--- src/rtl/tone_pkg.sv ---
// Shared note codes, note frequencies and the tone half-period helper
// used by the tone sequencer and its tone generator.
package tone_pkg;

    typedef enum logic {
        IDLE = 1'b0,
        PLAY = 1'b1
    } state_e;

    typedef enum logic [3:0] {
        REST = 4'd0,
        DO   = 4'd1,
        RE   = 4'd2,
        MI   = 4'd3,
        FA   = 4'd4,
        SOL  = 4'd5,
        LA   = 4'd6,
        SI   = 4'd7,
        DO2  = 4'd8
    } note_e;

    localparam int unsigned F_DO  = 262;
    localparam int unsigned F_RE  = 294;
    localparam int unsigned F_MI  = 330;
    localparam int unsigned F_FA  = 349;
    localparam int unsigned F_SOL = 392;
    localparam int unsigned F_LA  = 440;
    localparam int unsigned F_SI  = 494;
    localparam int unsigned F_DO2 = 523;

    // Clocks per half period of a note; 0 marks a rest, real notes never go below 1.
    function automatic int unsigned half_period(input logic [3:0] code, input int unsigned clk_hz);
        int unsigned f;
        int unsigned h;
        case (code)
            DO:      f = F_DO;
            RE:      f = F_RE;
            MI:      f = F_MI;
            FA:      f = F_FA;
            SOL:     f = F_SOL;
            LA:      f = F_LA;
            SI:      f = F_SI;
            DO2:     f = F_DO2;
            default: f = 0;
        endcase
        if (f == 0) begin
            return 0;
        end
        h = clk_hz / (2 * f);
        return (h == 0) ? 1 : h;
    endfunction

endpackage

--- src/rtl/tone_gen.sv ---
// Shared square-wave divider: restarts at phase 0 on every load and
// toggles sq every `half` enabled cycles.
module tone_gen #(
    parameter int unsigned HALF_W = 8
) (
    input  logic              clk,
    input  logic              rst,
    input  logic              load,
    input  logic [HALF_W-1:0] half,
    input  logic              en,
    output logic              sq
);

    logic [HALF_W-1:0] half_q, half_d;
    logic [HALF_W-1:0] cnt_q, cnt_d;
    logic              sq_q, sq_d;

    always_comb begin
        half_d = half_q;
        cnt_d  = cnt_q;
        sq_d   = sq_q;
        if (load) begin
            half_d = half;
            sq_d   = 1'b0;
            cnt_d  = (half == '0) ? '0 : half - 1'b1;
        end else if (en) begin
            if (cnt_q == '0) begin
                sq_d  = ~sq_q;
                cnt_d = (half_q == '0) ? '0 : half_q - 1'b1;
            end else begin
                cnt_d = cnt_q - 1'b1;
            end
        end
    end

    always_ff @(posedge clk) begin
        if (rst) begin
            half_q <= '0;
            cnt_q  <= '0;
            sq_q   <= 1'b0;
        end else begin
            half_q <= half_d;
            cnt_q  <= cnt_d;
            sq_q   <= sq_d;
        end
    end

    assign sq = sq_q;

endmodule

--- src/rtl/tone_sequencer.sv ---
// Song player: steps through a loadable note RAM at a fixed tempo and
// drives one speaker bit from a single shared tone divider.
module tone_sequencer
    import tone_pkg::*;
#(
    parameter int unsigned CLK_HZ      = 25000000,
    parameter int unsigned BEAT_CYCLES = 10000000,
    parameter int unsigned SONG_LEN    = 48,
    parameter int unsigned ADDR_W      = 6,
    parameter int unsigned NOTE_W      = 4
) (
    input  logic              clk,
    input  logic              rst,
    input  logic              start,
    input  logic              stop,
    input  logic              loop,
    input  logic              wr_en,
    input  logic [ADDR_W-1:0] wr_addr,
    input  logic [NOTE_W-1:0] wr_data,
    output logic              speaker,
    output logic              busy,
    output logic              done,
    output logic [ADDR_W-1:0] step
);

    localparam int unsigned BEAT_W   = (BEAT_CYCLES > 1) ? $clog2(BEAT_CYCLES) : 1;
    localparam int unsigned HALF_MAX = half_period(DO, CLK_HZ);
    localparam int unsigned HALF_W   = $clog2(HALF_MAX + 1);
    localparam int unsigned N_CODES  = 2 ** NOTE_W;

    state_e              state_q, state_d;
    logic [ADDR_W-1:0]   step_q, step_d;
    logic [BEAT_W-1:0]   beat_q, beat_d;
    logic [NOTE_W-1:0]   cur_note_q, cur_note_d;
    logic                done_q, done_d;
    logic                load;
    logic [ADDR_W-1:0]   load_addr;
    logic [NOTE_W-1:0]   rd_note;
    logic                is_note;
    logic                sq;

    logic [NOTE_W-1:0]   mem [2**ADDR_W];
    logic [HALF_W-1:0]   half_lut [N_CODES];

    // Half periods are elaboration-time constants; codes above DO2 fold to rest.
    for (genvar g = 0; g < N_CODES; g++) begin : g_half_lut
        assign half_lut[g] = HALF_W'(half_period((g <= 8) ? 4'(g) : 4'(REST), CLK_HZ));
    end

    always_ff @(posedge clk) begin
        if (wr_en && ({1'b0, wr_addr} < (ADDR_W + 1)'(SONG_LEN))) begin
            mem[wr_addr] <= wr_data;
        end
    end

    // Combinational read ahead of the write port gives read-before-write on collisions.
    assign rd_note    = mem[load_addr];
    assign cur_note_d = load ? rd_note : cur_note_q;

    always_comb begin
        state_d   = state_q;
        step_d    = step_q;
        beat_d    = beat_q;
        done_d    = 1'b0;
        load      = 1'b0;
        load_addr = '0;
        case (state_q)
            IDLE: begin
                step_d = '0;
                if (start && !stop) begin
                    state_d = PLAY;
                    beat_d  = '0;
                    load    = 1'b1;
                end
            end
            PLAY: begin
                if (stop) begin
                    state_d = IDLE;
                    step_d  = '0;
                    beat_d  = '0;
                end else if (start) begin
                    step_d = '0;
                    beat_d = '0;
                    load   = 1'b1;
                end else if (beat_q == BEAT_W'(BEAT_CYCLES - 1)) begin
                    beat_d = '0;
                    if (step_q < ADDR_W'(SONG_LEN - 1)) begin
                        step_d    = step_q + 1'b1;
                        load      = 1'b1;
                        load_addr = step_q + 1'b1;
                    end else if (loop) begin
                        step_d = '0;
                        load   = 1'b1;
                    end else begin
                        state_d = IDLE;
                        step_d  = '0;
                        done_d  = 1'b1;
                    end
                end else begin
                    beat_d = beat_q + 1'b1;
                end
            end
            default: state_d = IDLE;
        endcase
    end

    always_ff @(posedge clk) begin
        if (rst) begin
            state_q    <= IDLE;
            step_q     <= '0;
            beat_q     <= '0;
            cur_note_q <= NOTE_W'(REST);
            done_q     <= 1'b0;
        end else begin
            state_q    <= state_d;
            step_q     <= step_d;
            beat_q     <= beat_d;
            cur_note_q <= cur_note_d;
            done_q     <= done_d;
        end
    end

    assign is_note = (half_lut[cur_note_q] != '0);

    tone_gen #(
        .HALF_W (HALF_W)
    ) u_tone_gen (
        .clk  (clk),
        .rst  (rst),
        .load (load),
        .half (half_lut[rd_note]),
        .en   ((state_q == PLAY) && is_note),
        .sq   (sq)
    );

    assign busy    = (state_q == PLAY);
    assign speaker = sq && busy && is_note;
    assign done    = done_q;
    assign step    = step_q;

endmodule

--- config.mk ---
export PLATFORM = ihp-sg13g2
export DESIGN_NAME = tone_sequencer
export DESIGN_NICKNAME = d
export VERILOG_FILES = /design/src/rtl/tone_pkg.sv /design/src/rtl/tone_gen.sv /design/src/rtl/tone_sequencer.sv
export SDC_FILE = /design/constraint.sdc
export NUM_CORES = 1
export LEC_CHECK = 0
export ABC_AREA = 0
export BUFFER_PORTS_ARGS = -buffer_cell sg13g2_buf_4
export CORE_MARGIN = 22
export CORE_UTILIZATION = 66
export DETAILED_ROUTE_END_ITERATION = 16
export HOLD_SLACK_MARGIN = 0.05
export PLACE_DENSITY = 0.88
export SLEW_MARGIN = 25
export SYNTH_ARGS = -nofsm -noshare
export SYNTH_HDL_FRONTEND = slang
export SYNTH_SLANG_ARGS = --single-unit
--- constraint.sdc ---
create_clock -name clk -period 3.5 [get_ports clk]
set_input_delay 0.35 -clock clk [delete_from_list [all_inputs] [get_ports clk]]
set_output_delay 0.35 -clock clk [all_outputs]
set_load 0.02 [all_outputs]
### Word level (Yosys, flattened, before mapping)

Memories as Yosys holds them, arrays and structs flattened.
Index checks and enable logic that the tools add are counted.

| word-level totals | value |
|---|---|
| memory bits (writable) | 256 |
| memory bits (read-only) | 512 |
| memories | 3 |
| bits in latches | 0 |
| flip-flop bits (word level) | 69 |
| input bits | 16 |
| output and inout port bits | 9 |

| cells by class | value |
|---|---|
| reductions and logical operators | 14 |
| divide/modulo/power cells | 0 |
| magnitude comparators | 4 |
| multiply operators | 0 |
| shift operators | 0 |
| equality and inequality tests | 3 |
| bitwise operators | 5 |
| muxes and demuxes | 37 |
| add/subtract/negate cells | 5 |

Memory list:

| memory | depth | bits a word | read ports | clocked after Yosys merged registers in | wr ports | line | source |
|---|---|---|---|---|---|---|---|
| (no name shown) | 16 | 16 | 1 | 0 | 0 | tone_sequencer.sv:131 | `.half (half_lut[rd_note]),` |
| (no name shown) | 16 | 16 | 1 | 0 | 0 | tone_sequencer.sv:123 | `assign is_note = (half_lut[cur_note_q] != '0);` |
| mem | 64 | 4 | 1 | 0 | 1 | tone_sequencer.sv:42 | `logic [NOTE_W-1:0] mem [2**ADDR_W];` |

Operators with widths:

| cell | number |
|---|---|
| two-way mux 16 bit | 9 |
| two-way mux 24 bit | 4 |
| zero test 16 bit | 3 |
| two-way mux 6 bit | 8 |
| case mux 24 bit (2 select lines) | 1 |
| subtractor 16 x 1 -> 16 bit (second input constant) | 3 |
| adder 24 x 1 -> 24 bit (second input constant) | 1 |
| == test 24 bit (second input constant) | 1 |
| nonzero test 16 bit | 1 |
| less-than comparator 6 bit (second input constant) | 2 |
| two-way mux 1 bit | 12 |
| case mux 6 bit (2 select lines) | 1 |
| greater-or-equal comparator 5 bit (second input constant) | 2 |
| NOT 4 -> 5 bit | 2 |
| adder 6 x 1 -> 6 bit (second input constant) | 1 |
| OR reduction 6 bit | 1 |
| logical AND 1 bit | 5 |
| != test 4 x 3 -> 1 bit (second input constant) | 1 |
| case mux 1 bit (2 select lines) | 2 |
| NOT 1 bit | 3 |
| != test 2 bit (second input constant) | 1 |
| AND reduction 2 bit | 1 |
| nonzero test 2 bit | 1 |
| OR reduction 2 bit | 1 |
| zero test 1 bit | 1 |

### Longest topological paths before layout

Gate-level depths: netlist (run 1).
An unclocked memory read counts as a cell.

| depth | value |
|---|---|
| word-level depth | 14 |
| gate-level depth with buffers | 19 |

### By module

From an unflattened synthesis (run 1), not the netlist that was laid out.

| second synthesis, totals | value |
|---|---|
| cells, all modules | 1567 |
| area, all modules | 26977.3 µm² |

By module, submodules not included:

| module | area an instance (µm²) | instances | cells each |
|---|---|---|---|
| tone_sequencer | 22702.8 | 1 | 1259 |
| tone_gen | 4274.6 | 1 | 308 |

### Worst setup path after synthesis (run 1)

OpenSTA, ideal clock, no wires.

| timing | value |
|---|---|
| path kind | input to register |
| from | input stop |
| to | register u_tone_gen.cnt_q[0] |
| arrival | 2.020 ns |
| path buffers | 5 |
| setup time | 0.125 ns |
| data required time | 3.375 ns |
| slack | 1.355 ns |
| cell stages on the path | 16 |
| cells stage by stage | buf_4 nor2_2 nand3_1 buf_2 buf_4 o21ai_1 and3_1 o21ai_1 a221oi_1 a221oi_1 buf_2 or3_1 o21ai_1 buf_4 a22oi_1 a21oi_1 |

| on the way | value |
|---|---|
| longest elaborated chain between the ends | 10 |

RTL lines:

| item | line | source |
|---|---|---|
| from (decl) | tone_sequencer.sv:15 | `input logic stop,` |
| two-way mux 6 bit | tone_sequencer.sv:77 | `if (stop) begin` |
| two-way mux 6 bit | tone_sequencer.sv:67 | `case (state_q)` |
| memory (64 x 4 bit) | n/a |  |
| NOT 4 -> 5 bit (not written as such) | tone_sequencer.sv:131 |  |
| memory (16 x 16 bit) | n/a |  |
| two-way mux 16 bit (not written as such) (2 in series) | tone_sequencer.sv:131 |  |
| subtractor 16 x 1 -> 16 bit / zero test 16 bit (equally long branches) | tone_gen.sv:25 | `cnt_d = (half == '0) ? '0 : half - 1'b1;` |
| two-way mux 16 bit | tone_gen.sv:25 |  |
| two-way mux 16 bit | tone_gen.sv:22 | `if (load) begin` |
| to (signal assigned) | tone_gen.sv:43 | `cnt_q <= cnt_d;` |
| to (decl) | tone_gen.sv:15 | `logic [HALF_W-1:0] cnt_q, cnt_d;` |

Parallel ways exist; a longest one is shown, timed or not. The select of a mux whose other input is x is not followed.
A chain may end at the register's enable or synchronous reset.

### Worst setup path after layout (run 1)

| timing | value |
|---|---|
| from | register beat_q[12] |
| to | register u_tone_gen.cnt_q[6] |

| on the way | value |
|---|---|
| longest elaborated chain between the ends | 13 |

RTL lines:

| item | line | source |
|---|---|---|
| from (decl) | tone_sequencer.sv:33 | `logic [BEAT_W-1:0] beat_q, beat_d;` |
| from (signal assigned) | tone_sequencer.sv:117 | `beat_q <= beat_d;` |
| == test 24 bit * | tone_sequencer.sv:85 | `end else if (beat_q == BEAT_W'(BEAT_CYCLES - 1)) begin` |
| two-way mux 6 bit | tone_sequencer.sv:85 |  |
| two-way mux 6 bit | tone_sequencer.sv:81 | `end else if (start) begin` |
| two-way mux 6 bit | tone_sequencer.sv:77 |  |
| two-way mux 6 bit | tone_sequencer.sv:67 |  |
| memory (64 x 4 bit) | n/a |  |
| NOT 4 -> 5 bit (not written as such) | tone_sequencer.sv:131 |  |
| memory (16 x 16 bit) | n/a |  |
| two-way mux 16 bit (not written as such) (2 in series) | tone_sequencer.sv:131 |  |
| subtractor 16 x 1 -> 16 bit / zero test 16 bit (equally long branches) | tone_gen.sv:25 |  |
| two-way mux 16 bit | tone_gen.sv:25 |  |
| two-way mux 16 bit | tone_gen.sv:22 |  |

Mark *: on every way between the ends. The rest lies on a longest branch, timed or not. The select of a mux whose other input is x is not followed.

==> flow_summary_export.csv, run 1 <==
group,metric,value,unit
critical_path,endpoint_kind,"flip-flop",
power_and_ir_drop,combPwrFrac,6.9,%
drt,drtPass1Iterations,5,
cts,ctsResizeCount,0,
floorplan,n_tap_cell,0,
yosys,ys_warn_count,3,
status,status,"complete, no violations",
grt,grt_pass1_wl,84700,um
drt,ant_nets,0,
critical_path,arrival,3.39,ns
job,maxCapViolCount,0,
placement,io_buffers,24,
placement,place_inst,1716,
grt,grt_antenna_before_repair,0,
drt,highest_layer,"Metal5",
floorplan,rows,52,
yosys,avgSynthCellArea,17.7,um2
timing,tightest_slew,0.529,ns
timing,rsz0062_at_grt,"no",
cts,cts_tree,"built",
yosys,ys_ff_latch,259,
critical_path,setup.worst_path.start_class,"flip-flop",
power_and_ir_drop,sequentialPowerShare,57.4,%
floorplan,fp.dieW,242,um
power_and_ir_drop,vdd_ir_drop_max,8.95,mV
final_layout,area_growth,15.0,%
yosys,yosysUniqueCellTypes,37,
drt,vias,12100,
grt,grt_usage,12.5,%
cts,clockBufferDepth,3,
critical_path,worstPathMaxFanout,7,
power_and_ir_drop,power.internal,6.51,mW
final_layout,n_fill_cell,1498,
cts,htreeDepth,3,
final_layout,utilization,76.5,%
placement,hpwl,42700,um
timing,relSlewSlack,78.9,%
cts,clkSinkCount,259,
power_and_ir_drop,p_leak,777,nW
floorplan,io_pins,25,
drt,wl_per_cell,31.4,um
critical_path,cp.required,3.67,ns
yosys,synth_seq_area_share,49.2,%
final_layout,drive_gt1_share,5.55,%
timing,max_freq,311,MHz
grt,gr-total-overflow,0,
power_and_ir_drop,clkPwrFrac,35.6,%
timing,final.setup.tns,0,ns
floorplan,coreArea,38800,um2
final_layout,final_cell_count_no_fill,1766,
drt,drc_errors,0,
final_layout,nets,1776,
final_layout,n_antenna_cell,0,
min_path,hold_path.class,"primary input to flip-flop",
critical_path,path_class,"flip-flop to flip-flop",
floorplan,dieArea,58400,um2
yosys,syn_inst,1457,
drt,wl_metal3,23000,um
timing,drv_fanout,0,
drt,totalWireLength,55500,um
cts,insertion_delay,0.32,ns
drt,route.metal4.wl,5890,um
cts,postCtsHoldBufs,0,
yosys,synth_area,25800,um2
placement,routabilityCongestion,0.574,
timing,period_share,91.8,%
power_and_ir_drop,p_switching,1.34,mW
cts,clkTransAtPathRegs,0.03,ns
drt,viasPerCell,6.85,
timing,finalCriticalPeriod,3.21,ns
cts,clockRootBuffer,"buf_8",
timing,hold_violations,0,
floorplan,die_y,242,um
drt,first_iter_violations,1361,
power_and_ir_drop,power.density,265,nW/um2
floorplan,start_util,66.6,%
cts,cts_setup_buffers,0,
power_and_ir_drop,switching_share,17.1,%
drt,wl_metal2,26200,um
grt,grt_start_max_net_pins,9,
grt,grt_pass1_vias,11800,
timing,fin_worst_skew,0.0122,ns
cts,cts_made_buffers,42,
yosys,ys.flop_type,"dfrbpq_1",
timing,drv_slew,0,
timing,setup-violations-final,0,
-- flip-flops by register name, indices dropped and copies added, names as in the netlist, 4 cells and up --
name and count:
beat_q 24, cur_note_q 4, mem 192, step 6, u_tone_gen.cnt_q 16, u_tone_gen.half_q 14
-- final timing paths --
| kind | cells past startpoint | end | startpoint | slack [ns] |
|---|---|---|---|---|
| worst max-delay path | 15 | u_tone_gen.cnt_q[6]$_SDFFE_PP0P_ | beat_q[12]$_SDFFE_PP0P_ | 0.29 |
| worst min-delay path | 2 | beat_q[20]$_SDFFE_PP0P_ | rst | 0.20 |
| worst max register to register | 15 | u_tone_gen.cnt_q[6]$_SDFFE_PP0P_ | beat_q[12]$_SDFFE_PP0P_ | 0.29 |
| worst min register to register | 2 | beat_q[4]$_SDFFE_PP0P_ | beat_q[4]$_SDFFE_PP0P_ | 0.29 |
-- synth_stat cells (20+ instances only) --
library cell / n / share of area (%)
o21ai_1: 124 / 4.4
nor3_1: 33 / 1.2
a21o_1: 21 / 1.0
xnor2_1: 23 / 1.3
nor2_1: 106 / 3.0
a221oi_1: 36 / 2.0
nand4_1: 29 / 1.2
nand2_1: 115 / 3.2
nand3_1: 39 / 1.4
and2_1: 33 / 1.2
buf_2: 28 / 0.98
a22oi_1: 20 / 0.84
mux2_1: 200 / 14
inv_1: 35 / 0.74
dfrbpq_1: 259 / 49
nand2b_1: 20 / 0.70
buf_1: 93 / 2.6
a21oi_1: 81 / 2.8
or2_1: 23 / 0.81
-- metrics by stage --
step	hold slack, ns	instance area (um2)	power (mW)	setup slack [ns]
6_report	0.201	29700	7.86	0.286
3_5_place_dp	0.285	27600	5.06	0.487
4_1_cts	0.177	29700	7.84	0.383
3_3_place_gp	0.275	27600	5.04	0.502
5_1_grt	0.169	29700	8.03	0.136
2_1_floorplan	0.265	27700	4.89	1.35
-- cells by family after synthesis --
logic type | synth area share (%)
AOI/OAI and AO/OA | 11.3
xor gates and xnor gates | 1.97
buffers and inverters | 5.81
DFF | 49.2
muxes | 14.4
other | 0.0281
and+or+nand+nor | 17.4
-- routing by layer --
metal / track usage (%) / vias to the layer above
Metal1: - / 5689
Metal2: 31.8 / 5496
Metal3: 18.5 / 857
Metal4: 1.30 / 57
Metal5: 0.160 / -
-- final cells by class --
type / count / area (um2) / area share (%)
Tie cell: 259 / 1880 / 6.33
Inverter: 35 / 191 / 0.642
Sequential cell: 259 / 12700 / 42.7
Clock buffer: 50 / 2070 / 6.98
Multi-Input combinational cell: 1018 / 11600 / 39.1
Timing Repair Buffer: 145 / 1240 / 4.16
-- critical path: stages (launching register included) --
cell,delay [ns]
dfrbpq_1,0.23
nor2b_1,0.13
nand4_1,0.33
or3_1,0.32
buf_1,0.18
buf_1,0.16
buf_1,0.16
o21ai_1,0.16
nand4_1,0.17
nand4_1,0.10
a221oi_1,0.12
buf_1,0.16
a21o_1,0.19
o21ai_1,0.36
nand2_1,0.19
a21oi_1,0.11
-- power groups by stage --
stage               clock [mW]  sequential, mW  combinational (mW)
floorplan                    0            4.48               0.419
global placement             0            4.53               0.505
detailed placement           0            4.54               0.519
CTS                       2.80            4.51               0.528
global route              2.91            4.53               0.599
finish                    2.80            4.51               0.546
-- placed cells by master, fill, tap and decap left out, types with 12 or more instances in the layout --
cell type,synthesis,final
a21oi_1,81,81
nand2b_1,20,20
a21o_1,21,21
and2_1,33,33
inv_1,35,35
nor3_1,33,33
mux2_1,200,200
or2_1,23,23
nand2_1,115,115
buf_1,93,116
xor2_1,12,12
nand3_1,39,39
a221oi_1,36,36
o21ai_1,124,124
nand4_1,29,29
buf_16,0,41
nor2b_1,18,18
or4_1,12,12
tiehi,1,259
a22oi_1,20,20
nor4_1,14,14
dfrbpq_1,259,259
nor2_1,106,106
xnor2_1,23,23
buf_4,18,24
No activity file was read; power rests on OpenSTA's default activity.
==> inputs of run 2 (changes only) <==
Settings changed: MAX_ROUTING_LAYER set to Metal4.
==> run 2 against run 1 <==
Compared with the run above: setup slack improved by 0.020 ns; sequential share of layout area unchanged; clock skew shrank 0.00095 ns; fmax increased by 0.63%; critical endpoint unchanged; highest routed layer is now Metal4.
==> flow_summary_export.csv, run 2 (synthesis results as in run 1) <==
group,metric,value,unit
timing,hold_violations,0,
floorplan,rows,52,
job,maxCapViolCount,0,
timing,max_freq,313,MHz
critical_path,r2r_cells,14,
drt,totalWireLength,55600,um
critical_path,endpoint_kind,"flip-flop",
timing,relSlewSlack,79.1,%
floorplan,n_tap_cell,0,
critical_path,r2r-start,"beat_q[12]$_SDFFE_PP0P_",
cts,clockBufferDepth,3,
cts,htreeDepth,3,
placement,routabilityCongestion,0.723,
power_and_ir_drop,p_leak,777,nW
timing,setup-violations-final,0,
drt,first_iter_violations,1442,
min_path,hold_path.class,"primary input to flip-flop",
drt,wl_per_cell,31.5,um
grt,grt_start_max_net_pins,9,
timing,drv_slew,0,
timing,final.setup.tns,0,ns
final_layout,stdcell_area,29700,um2
grt,gr-total-overflow,0,
min_path,hold_depth,2,
drt,viasPerCell,6.88,
placement,post-place-ws,0.487,ns
cts,cts_setup_buffers,0,
drt,drtPass1Iterations,5,
drt,vias,12200,
power_and_ir_drop,power.density,265,nW/um2
power_and_ir_drop,vdd_ir_drop_max,8.95,mV
final_layout,top_register,"mem",
timing,worst_slack,0.306,ns
final_layout,largest_register_ffs,192,
floorplan,die_y,242,um
placement,place_area,27600,um2
grt,grt_pass1_vias,11900,
critical_path,arrival,3.37,ns
status,status,"complete, no violations",
critical_path,r2r-end,"u_tone_gen.cnt_q[6]$_SDFFE_PP0P_",
floorplan,fp.dieW,242,um
critical_path,startpoint,"beat_q[12]$_SDFFE_PP0P_",
timing,hold_ws,0.203,ns
cts,clkTransAtPathRegs,0.03,ns
final_layout,drive_gt1_share,5.55,%
power_and_ir_drop,power.total,7.85,mW
critical_path,crit_end,"u_tone_gen.cnt_q[6]$_SDFFE_PP0P_",
grt,grt_pass1_wl,85100,um
critical_path,setup.worst_path.start_class,"flip-flop",
cts,clkSinkCount,259,
timing,finalCriticalPeriod,3.19,ns
drt,ant_nets,0,
final_layout,nets,1776,
floorplan,io_pins,25,
timing,fin_worst_skew,0.0112,ns
floorplan,dieArea,58400,um2
drt,drc_errors,0,
final_layout,n_antenna_cell,0,
timing,period_share,91.3,%
timing,rsz0062_at_grt,"no",
placement,hpwl,42700,um
critical_path,cp.required,3.67,ns
final_layout,reg_top3,"mem (192), beat_q (24), u_tone_gen.cnt_q (16)",
cts,postCtsHoldBufs,0,
final_layout,n_fill_cell,1498,
timing,drv_fanout,0,
final_layout,final_cell_mix,"259 x dfrbpq_1, 259 x tiehi, 200 x mux2_1",
grt,grt_antenna_before_repair,0,
critical_path,worstPathMaxFanout,7,
timing,tightest_slew,0.524,ns
cts,clockRootBuffer,"buf_8",
cts,insertion_delay,0.31,ns
grt,grt_usage,17.4,%
final_layout,area_growth,15.0,%
critical_path,rrSetupSlack,0.31,ns
critical_path,path_class,"flip-flop to flip-flop",
cts,cts_made_buffers,42,
cts,cts_tree,"built",
placement,io_buffers,24,
cts,ctsResizeCount,0,
floorplan,start_util,66.6,%
floorplan,coreArea,38800,um2
[run 2: worst min path at each step]
stage	from	end	slack (ns)
floorplan	beat_q[4]$_SDFFE_PP0P_	beat_q[4]$_SDFFE_PP0P_	0.26
global placement	beat_q[4]$_SDFFE_PP0P_	beat_q[4]$_SDFFE_PP0P_	0.28
detailed placement	beat_q[4]$_SDFFE_PP0P_	beat_q[4]$_SDFFE_PP0P_	0.28
CTS	stop	busy$_SDFF_PP0_	0.18
global route	stop	busy$_SDFF_PP0_	0.17
finish	rst	beat_q[20]$_SDFFE_PP0P_	0.20
[run 2: final cells by class]
cell class	instances	area (um2)	area share, %
inverter	35	191	0.642
clock buffer	50	2070	6.98
timing repair buffer	145	1240	4.16
multi-input combinational	1018	11600	39.1
sequential	259	12700	42.7
tie	259	1880	6.33
[run 2: worst max-delay path: stages, from the launching register on]
cell      delay [ns]
dfrbpq_1        0.23
nor2b_1         0.13
nand4_1         0.32
or3_1           0.32
buf_1           0.17
buf_1           0.16
buf_1           0.16
o21ai_1         0.18
nand4_1         0.16
a21oi_1         0.16
a221oi_1        0.16
a21o_1          0.23
o21ai_1         0.37
nand2_1         0.18
a21oi_1         0.11
[run 2: per-stage QoR]
step           util, %  instances
5_1_grt           76.5       1766
2_1_floorplan        -       1715
3_5_place_dp      71.2       1716
6_report          76.5       1766
4_1_cts           76.5       1766
3_3_place_gp      71.2       1716
[run 2: layer usage]
layer,vias to the layer above,routed length (um),track usage (%)
Metal1,5691,-,-
Metal2,5610,26600,32.3
Metal3,851,23600,18.7
Metal4,0,5370,0.690
Metal5,-,0,-
[run 2: power by group]
part	switching [mW]	internal, mW
clock	0.911	1.88
sequential	0.128	4.38
combinational	0.299	0.248
total	1.34	6.51
==> inputs of run 3 (changes only) <==
Settings changed: ABC_AREA 0 to 1, GPL_TIMING_DRIVEN set to 0.
==> run 3 against run 2 <==
Compared with the run above: register-to-register slack worse by 0.06 ns; largest power group unchanged; first-iteration DRC count down 1.7%; wire length is 11% higher; final cell count up 25%; power up 0.51%.
==> flow_summary_export.csv, run 3 <==
group,metric,value,unit
critical_path,path_delay_family,"simple AND/OR/NAND/NOR gates",
power_and_ir_drop,combPwrFrac,7.7,%
final_layout,drive_gt1_share,9.81,%
drt,drtPass1Iterations,6,
timing,drv_fanout,0,
yosys,synthMuxAreaShare,0,%
cts,postCtsHoldBufs,0,
grt,grt_usage,19.0,%
floorplan,die_y,242,um
floorplan,n_tap_cell,0,
min_path,hold_path.class,"primary input to flip-flop",
floorplan,coreArea,38900,um2
power_and_ir_drop,power.density,257,nW/um2
critical_path,endpoint_kind,"flip-flop",
power_and_ir_drop,power.total,7.89,mW
cts,clkTransAtPathRegs,0.02,ns
timing,period_share,93.1,%
power_and_ir_drop,p_leak,715,nW
yosys,synth_comb_area_leader,"simple AND/OR/NAND/NOR gates",
grt,grt_pass1_vias,13000,
power_and_ir_drop,switching_share,17.7,%
final_layout,area_growth,18.4,%
floorplan,dieArea,58600,um2
yosys,ys_ff_latch,259,
final_layout,final_cell_mix,"405 x nand2_1, 310 x o21ai_1, 259 x dfrbpq_1, 259 x tiehi, 131 x inv_1",
drt,wl_metal3,26200,um
power_and_ir_drop,clkPwrFrac,35.5,%
grt,grt_pass1_wl,92500,um
yosys,synth_seq_area_share,49.0,%
final_layout,largest_register_ffs,192,
cts,ctsResizeCount,0,
yosys,ys_warn_count,3,
grt,grt_antenna_before_repair,0,
drt,drc_errors,0,
yosys,synth_compound_area_share,14.6,%
critical_path,arrival,3.44,ns
final_layout,final_common_cell,"nand2_1",
placement,hpwl,47000,um
cts,htreeDepth,3,
min_path,holdCritStartpoint,"loop",
drt,wl_metal2,28500,um
critical_path,path_buf_inv,7,
timing,relSlewSlack,68.7,%
timing,rsz0062_at_grt,"no",
timing,tightest_slew,0.784,ns
yosys,ys.flop_type,"dfrbpq_1",
yosys,syn_inst,1815,
cts,insertion_delay,0.31,ns
critical_path,startpoint,"step[0]$_SDFFE_PP0P_",
critical_path,r2r-start,"step[0]$_SDFFE_PP0P_",
final_layout,n_antenna_cell,0,
floorplan,fp.dieW,242,um
timing,hold_violations,0,
critical_path,slowest_delay,0.25,ns
power_and_ir_drop,vdd_ir_drop_max,6.93,mV
floorplan,io_pins,25,
cts,clockRootBuffer,"buf_8",
floorplan,start_util,66.6,%
drt,route.metal4.wl,6830,um
critical_path,cpMostUsedCell,"nand2_2",
drt,first_iter_violations,1418,
timing,finalCriticalPeriod,3.26,ns
timing,hold_ws,0.193,ns
cts,cts_setup_buffers,0,
drt,viasPerCell,6.27,
final_layout,nets,2221,
cts,clockBufferDepth,3,
placement,io_buffers,21,
timing,fin_worst_skew,0.00818,ns
critical_path,cp.required,3.68,ns
cts,cts_made_buffers,42,
critical_path,worstPathMaxFanout,8,
yosys,synth_area,25900,um2
yosys,avgSynthCellArea,14.3,um2
critical_path,path_class,"flip-flop to flip-flop",
critical_path,cpMaxStageDelayCell,"dfrbpq_1",
yosys,synth.most_common_cell,"nand2_1",
drt,totalWireLength,61500,um
floorplan,rows,52,
status,status,"complete, no violations",
critical_path,setup.worst_path.start_class,"flip-flop",
timing,setup-violations-final,0,
drt,wl_per_cell,27.8,um
final_layout,utilization,78.9,%
job,maxCapViolCount,0,
placement,routabilityCongestion,0.649,
timing,drv_slew,0,
yosys,synth_common_cells,"405 x nand2_1, 310 x o21ai_1, 259 x dfrbpq_1, 131 x inv_1, 127 x nor2_1",
yosys,yosysTopAreaCell,"dfrbpq_1",
drt,ant_nets,0,
drt,vias,13900,
final_layout,reg_top3,"mem (192), beat_q (24), u_tone_gen.cnt_q (16)",
grt,grt_start_max_net_pins,9,
timing,max_freq,307,MHz
cts,cts_tree,"built",
power_and_ir_drop,power.internal,6.49,mW
yosys,synthSimpleGateAreaFrac,28.5,%
yosys,synth_area_leaders,"dfrbpq_1 49%, nand2_1 11%, o21ai_1 11%",
yosys,yosys.area.top_type_share,49.0,%
yosys,synth_xor_area_share,0.448,%
yosys,yosysUniqueCellTypes,35,
grt,gr-total-overflow,0,
final_layout,top_register,"mem",
power_and_ir_drop,p_switching,1.40,mW
power_and_ir_drop,sequentialPowerShare,56.8,%
cts,clkSinkCount,259,
-- run 3: final cells by class --
type	instances	area, um2
clock buffers	50	2070
fillers	1608	8210
multi-input cells	1315	11300
flip-flops and latches	259	12700
tie cells	259	1880
plain buffers	86	1040
inverters	154	898
repair buffers	88	809
-- run 3: power by group through the flow --
stage | sequential (mW) | clock (mW) | combinational [mW]
CTS | 4.48 | 2.79 | 0.587
global placement | 4.50 | 0 | 0.539
global route | 4.50 | 2.90 | 0.671
finish | 4.49 | 2.80 | 0.606
detailed placement | 4.51 | 0 | 0.579
floorplan | 4.48 | 0 | 0.441
-- run 3: worst register-to-register path, stage delays in order, from the launching register on --
cell and delay (ns):
dfrbpq_1 0.25, nand2_2 0.10, nor2_1 0.12, nand2_2 0.08, nand2_1 0.06, nand2_2 0.11, nand3_1 0.07, buf_4 0.12
buf_8 0.08, buf_1 0.25, buf_4 0.22, buf_2 0.20, a21oi_1 0.12, o21ai_1 0.10, nand3_1 0.11, a21oi_1 0.14
nand2_1 0.09, nand2_1 0.05, nand2_2 0.07, buf_1 0.17, nor2_2 0.10, nand2_2 0.10, inv_4 0.05, nand3_1 0.10
o21ai_1 0.10, nand2_1 0.10, a21oi_2 0.07
-- run 3: worst paths after layout --
| path | end | slack [ns] | cells after the start |
|---|---|---|---|
| max reg2reg | u_tone_gen.cnt_q[2]$_SDFFE_PP0P_ | 0.24 | 26 |
| max | u_tone_gen.cnt_q[2]$_SDFFE_PP0P_ | 0.24 | 26 |
| min | done$_SDFF_PP0_ | 0.19 | 2 |
| min reg2reg | mem[3][1]$_DFFE_PP_ | 0.29 | 2 |
-- run 3: metrics by stage --
step	instance area, um2	cells	setup slack (ns)	setup TNS [ns]
2_1_floorplan	27800	2073	1.42	0
3_3_place_gp	28100	2094	0.723	0
3_5_place_dp	28600	2161	-0.0830	-0.405
4_1_cts	30600	2211	0.0242	0
5_1_grt	30700	2211	0.0139	0
6_report	30700	2211	0.242	0
-- run 3: cell families (layout without fill, tap and decap cells) --
group | after synthesis | count (layout)
compound gates | 411 | 411
other cells | 1 | 259
flops | 259 | 259
buf+inv | 240 | 378
xor+xnor | 8 | 8
simple gates | 896 | 896
-- run 3: layer usage --
layer | track usage, % | part of all wire (%)
Metal2 | 34.4 | 46
Metal3 | 20.5 | 43
Metal4 | 1.62 | 11
Metal5 | - | 0
